[config.mk]
export PLATFORM = asap7
export DESIGN_NAME = seq_stream_tx
export DESIGN_NICKNAME = d
export VERILOG_FILES = /design/src/rtl/seq_stream_tx.sv
export SDC_FILE = /design/constraint.sdc
export NUM_CORES = 1
export LEC_CHECK = 0
export BUFFER_PORTS_ARGS = -buffer_cell BUFx2_ASAP7_75t_R
export CORE_MARGIN = 1.2
export CORE_UTILIZATION = 51
export CORNER = WC
export CTS_CLUSTER_DIAMETER = 10
export DETAILED_ROUTE_END_ITERATION = 7
export PLACE_DENSITY = 0.76
export SLEW_MARGIN = 25
export SYNTH_ARGS = -nofsm -noshare
export SYNTH_HDL_FRONTEND = slang
export SYNTH_SLANG_ARGS = --single-unit
[constraint.sdc]
# times in ps, capacitances in fF
create_clock -name clk -period 370 [get_ports clk]
set_input_delay 37 -clock clk [delete_from_list [all_inputs] [get_ports clk]]
set_output_delay 37 -clock clk [all_outputs]
set_load 0.5 [all_outputs]
[src/rtl/seq_stream_tx.sv]
// Serial bit-stream transmitter: loads a word through a valid/ready handshake,
// shifts it out LSB-first on bit_en strobes and counts overlapping "000" windows.
module seq_stream_tx #(
    parameter int WIDTH = 16,
    parameter int LEN_W = 5
) (
    input  logic             clk,
    input  logic             rst,
    input  logic             load_valid,
    output logic             load_ready,
    input  logic [WIDTH-1:0] load_data,
    input  logic [LEN_W-1:0] load_len,
    input  logic             bit_en,
    output logic             ser_out,
    output logic             ser_valid,
    output logic             done,
    output logic [LEN_W-1:0] zero_runs
);

    localparam logic [1:0] S_IDLE = 2'd0;
    localparam logic [1:0] S_SEND = 2'd1;
    localparam logic [1:0] S_DONE = 2'd2;

    localparam logic [LEN_W-1:0] WIDTH_L = LEN_W'(WIDTH);
    localparam logic [LEN_W-1:0] ONE_L   = LEN_W'(1);

    logic [1:0]       state_q, state_d;
    logic [WIDTH-1:0] shift_q, shift_d;
    logic [LEN_W-1:0] rem_q, rem_d;
    logic [1:0]       z_q, z_d;
    logic [LEN_W-1:0] zruns_q, zruns_d;
    logic [LEN_W-1:0] eff_len;

    // Zero or oversized lengths fall back to a full word.
    assign eff_len = ((load_len == '0) || (load_len > WIDTH_L)) ? WIDTH_L : load_len;

    always_comb begin
        // NOTE: every next-state signal gets its hold value first so no path leaves it unassigned (no latch).
        state_d = state_q;
        shift_d = shift_q;
        rem_d   = rem_q;
        z_d     = z_q;
        zruns_d = zruns_q;
        case (state_q)
            S_IDLE: begin
                if (load_valid) begin
                    shift_d = load_data;
                    rem_d   = eff_len;
                    z_d     = 2'd0;
                    zruns_d = '0;
                    state_d = S_SEND;
                end
            end
            S_SEND: begin
                if (bit_en) begin
                    shift_d = {1'b0, shift_q[WIDTH-1:1]};
                    rem_d   = rem_q - ONE_L;
                    if (shift_q[0]) begin
                        z_d = 2'd0;
                    end else begin
                        if (z_q == 2'd2) begin
                            zruns_d = zruns_q + ONE_L;
                        end
                        z_d = (z_q == 2'd2) ? 2'd2 : z_q + 2'd1;
                    end
                    if (rem_q == ONE_L) begin
                        state_d = S_DONE;
                    end
                end
            end
            S_DONE:  state_d = S_IDLE;
            default: state_d = S_IDLE;
        endcase
    end

    // NOTE: sequential state uses non-blocking assignments so all registers update together at the edge.
    always_ff @(posedge clk or negedge rst) begin
        if (!rst) begin
            state_q <= S_IDLE;
            shift_q <= '0;
            rem_q   <= '0;
            z_q     <= 2'd0;
            zruns_q <= '0;
        end else begin
            state_q <= state_d;
            shift_q <= shift_d;
            rem_q   <= rem_d;
            z_q     <= z_d;
            zruns_q <= zruns_d;
        end
    end

    assign load_ready = (state_q == S_IDLE);
    assign ser_valid  = (state_q == S_SEND);
    assign ser_out    = (state_q == S_SEND) ? shift_q[0] : 1'b1;
    assign done       = (state_q == S_DONE);
    assign zero_runs  = zruns_q;

endmodule

==> metrics.md <==
| Metric | Value |
|---|---|
| IO Pins | 34 |
| Final hold violations | 0 |
| Core Area | 50.42 sq um |
| GRT overflow | 0 |
| Number of distinct library cells after synthesis | 29 |
| Root Driver | BUFx2 |
| Unrepaired setup endpoints after global routing | yes |
| Failing checks | setup timing |
| Share of cells above drive strength 1 | a little over a third |
| Fmax | around 2700 MHz |
| Vias in the first global route | 1980 |
| WL M3 | approximately 270 um |
| Post-Syn Area | 26.87 sq um |
| Maxcap violations | 0 |
| Clock sinks | 30 |
| Routed vias/inst | 6.471 |
| VDD IR max | about 3.3 mV |
| Worst R2R Path Depth | 6 |
| R2R Setup Slk | -2 ps |
| M4 routed WL | approximately 42 um |
| Tcrit/Tclk final | 100.5% |
| Aggregate routed wire length | between 500 and 600 um |
| Die X-Extent | approximately 9.7 um |
| Most frequent cells in the layout | 45 x BUFx2, 36 x AO21x1, 31 x INVx1 |
| CTS tree | done |
| Max Root-Sink Buffers | 2 |
| PwrDens | between 10000 and 15000 nW/um^2 |
| Worst-Skew Late Latency | ~73 ps |
| Die area | 93.28 sq um |
| WS Path Type | reg2reg |
| DP Area | between 30 and 40 sq um |
| FP Rows | 26 |
| Die Y | 9.658 um |
| Gr usage total | 7.419% |
| DP Wirelength | around 390 um |
| Highest metal used | M5 |
| Largest net degree at the start of global routing | 31 |
| Worst Hold Class | in2reg |
| Cts bufs inserted | 5 |
| Register area share after synthesis | a little over two fifths |
| Synthesis Warnings | 1 |
| Clk slew on worst S/H paths | around 43 ps |
| Avg WL per Cell | between 1.5 and 2 um |
| DRT iter0 DRCs | 96 |
| Commonest non-fill, non-tap cell in the layout | BUFx2 |
| LEAKAGE | about 0.33 uW |
| Status | complete, but fails checks |
| Wl on M2 | around 200 um |
| Worst Setup EP | z_q[1]$_DFFE_PN0P_ |
| Cells after synthesis | 207 |
| Area of the multi-input gates | roughly 13 sq um |
| ANT nets after route | 0 |
| Starting Density | 53.30% |
| Tightest Pin Transition | just over 200 ps |
| CP Capture Type | register |
| First-pass GRT wire length | just under 900 um |
| Vias | ~2100 |
| H-tree Lvls | 2 |
| Crit Reg-Reg Endpoint | z_q[1]$_DFFE_PN0P_ |
| Seq cells post-synth | 30 |
| Max FO, Critical Path | 6 |
| Antenna Diode Count | 0 |
| Final Max Tran Viols | 0 |
| Clock skew | between 7 and 8 ps |
| IO Port Bufs | 33 |
| WP data arrival | about 410 ps |
| Storage element area | ~11 sq um |
| Placed Cells incl. Taps | 320 |
| Final instance area | roughly 33 sq um |
| Non-filler cells, final | 331 |
| Crit path launch | state_q[0]$_DFFE_PN0P_ |
| Final WS setup | -1.724 ps |
| DR pass1 iterations | 4 |
| Fillers | roughly 300 |
| Nets@finish | between 300 and 400 |
| RR Startpoint | state_q[0]$_DFFE_PN0P_ |
| Relative slew slack | between 30% and 40% |
| Gpl congestion | ~0.54 |
| Critical Path Start Type | register |
| Avg Cell Area, Syn | approximately 0.13 sq um |
| Final min period | approximately 370 ps |
| Final setup viols | 7 |
| Synthesis-to-finish area growth | 24.04% |
| CP Data Required Time | just over 400 ps |
| DRC | 0 |
[state kept, by name (all words and copies together), names as in the netlist]
name       count
rem_q          5
shift_q       16
state_q        2
z_q            2
zero_runs      5
[per-stage QoR]
| stage | setup TNS, ps | total power (uW) | worst slack [ps] | util [%] | hold WS [ps] |
|---|---|---|---|---|---|
| final | -7.950 | 436.2 | -1.724 | 66.11 | 16.19 |
| after global routing | -101.5 | 455.0 | -10.94 | 66.11 | 11.89 |
| after CTS | 0 | 427.0 | 3.235 | 65.10 | 15.00 |
| after detailed placement | 0 | 383.8 | 7.195 | 63.48 | 85.22 |
| after global placement | 0 | 381.7 | 13.28 | 63.48 | 84.59 |
| after floorplan | 0 | 348.8 | 1.982 | - | 8.752 |
[synthesized netlist by cell type (all sizes together)]
library cell	instances	share of area, %
AOI211	1	0.65
NAND2	5	1.8
AO221	4	2.3
OA31	1	0.81
OAI22	1	0.54
AO21	37	12
OAI21	2	0.87
DFFASRHQN	30	42
NAND3	1	0.60
OA21	19	7.2
AOI21	2	0.87
NOR2	4	1.3
AND2	10	3.3
OR3	2	0.65
OA22	3	1.6
AND4	6	2.3
INV	33	5.5
AND5	2	0.87
OA211	4	1.7
BUF	13	3.8
TIEHI	1	0.16
AND3	23	7.5
OR4	3	1.1
[critical path, stage by stage (launching register included)]
cell         delay (ps)
DFFASRHQNx1         106
BUFx3                40
INVx3                17
AO21x2               59
BUFx3                41
OA211x2              54
OAI22x1              21
[per-layer routing]
layer	GRT usage, %	vias to the layer above
M1	-	829
M2	15.76	1173
M3	14.71	113
M4	2.523	27
M5	3.235	0
M6	0	0
M7	0	-
[area by class of cell]
| type | count | area share (%) |
|---|---|---|
| multi-input combinational | 130 | 39.02 |
| tap | 52 | 4.549 |
| clock buffer | 6 | 1.619 |
| inverter | 33 | 4.506 |
| tie | 30 | 3.937 |
| timing repair buffer | 50 | 12.25 |
| sequential | 30 | 34.12 |
[report_power, final]
group          switching (uW)  internal [uW]  total, uW
logic                     109            143        253
clock network            23.8           17.9       41.7
registers                19.7            122        142
total                     153            283        436
[kinds of logic after synthesis]
| kind of cell | synth area share (%) |
|---|---|
| other | 0.1628 |
| AND/OR/NAND/NOR | 19.42 |
| buffers and inverters | 9.333 |
| flip-flops | 42.32 |
| AO/OA/AOI/OAI | 28.76 |
[what timing repair did]
action,CTS,global route
gates resized for setup,2,11
endpoints found under the setup margin,12,21
endpoints found under the hold margin,24,0
pin swaps,0,0
setup buffers,2,1
gates cloned,0,1
hold buffers,1,0
[worst min path at each step]
| stage | from | endpoint | slack, ps | cells after the start |
|---|---|---|---|---|
| detailed placement | rst | zero_runs[1]$_DFFE_PN0P_ | 85 | 1 |
| global route | bit_en | shift_q[15]$_DFFE_PN0P_ | 12 | 3 |
| finish | bit_en | shift_q[15]$_DFFE_PN0P_ | 16 | 3 |
| CTS | bit_en | shift_q[15]$_DFFE_PN0P_ | 15 | 3 |
| global placement | rst | zero_runs[1]$_DFFE_PN0P_ | 85 | 1 |
| floorplan | rst | rem_q[0]$_DFFE_PN0P_ | 9 | 0 |
(Power assumes the default switching activity.)
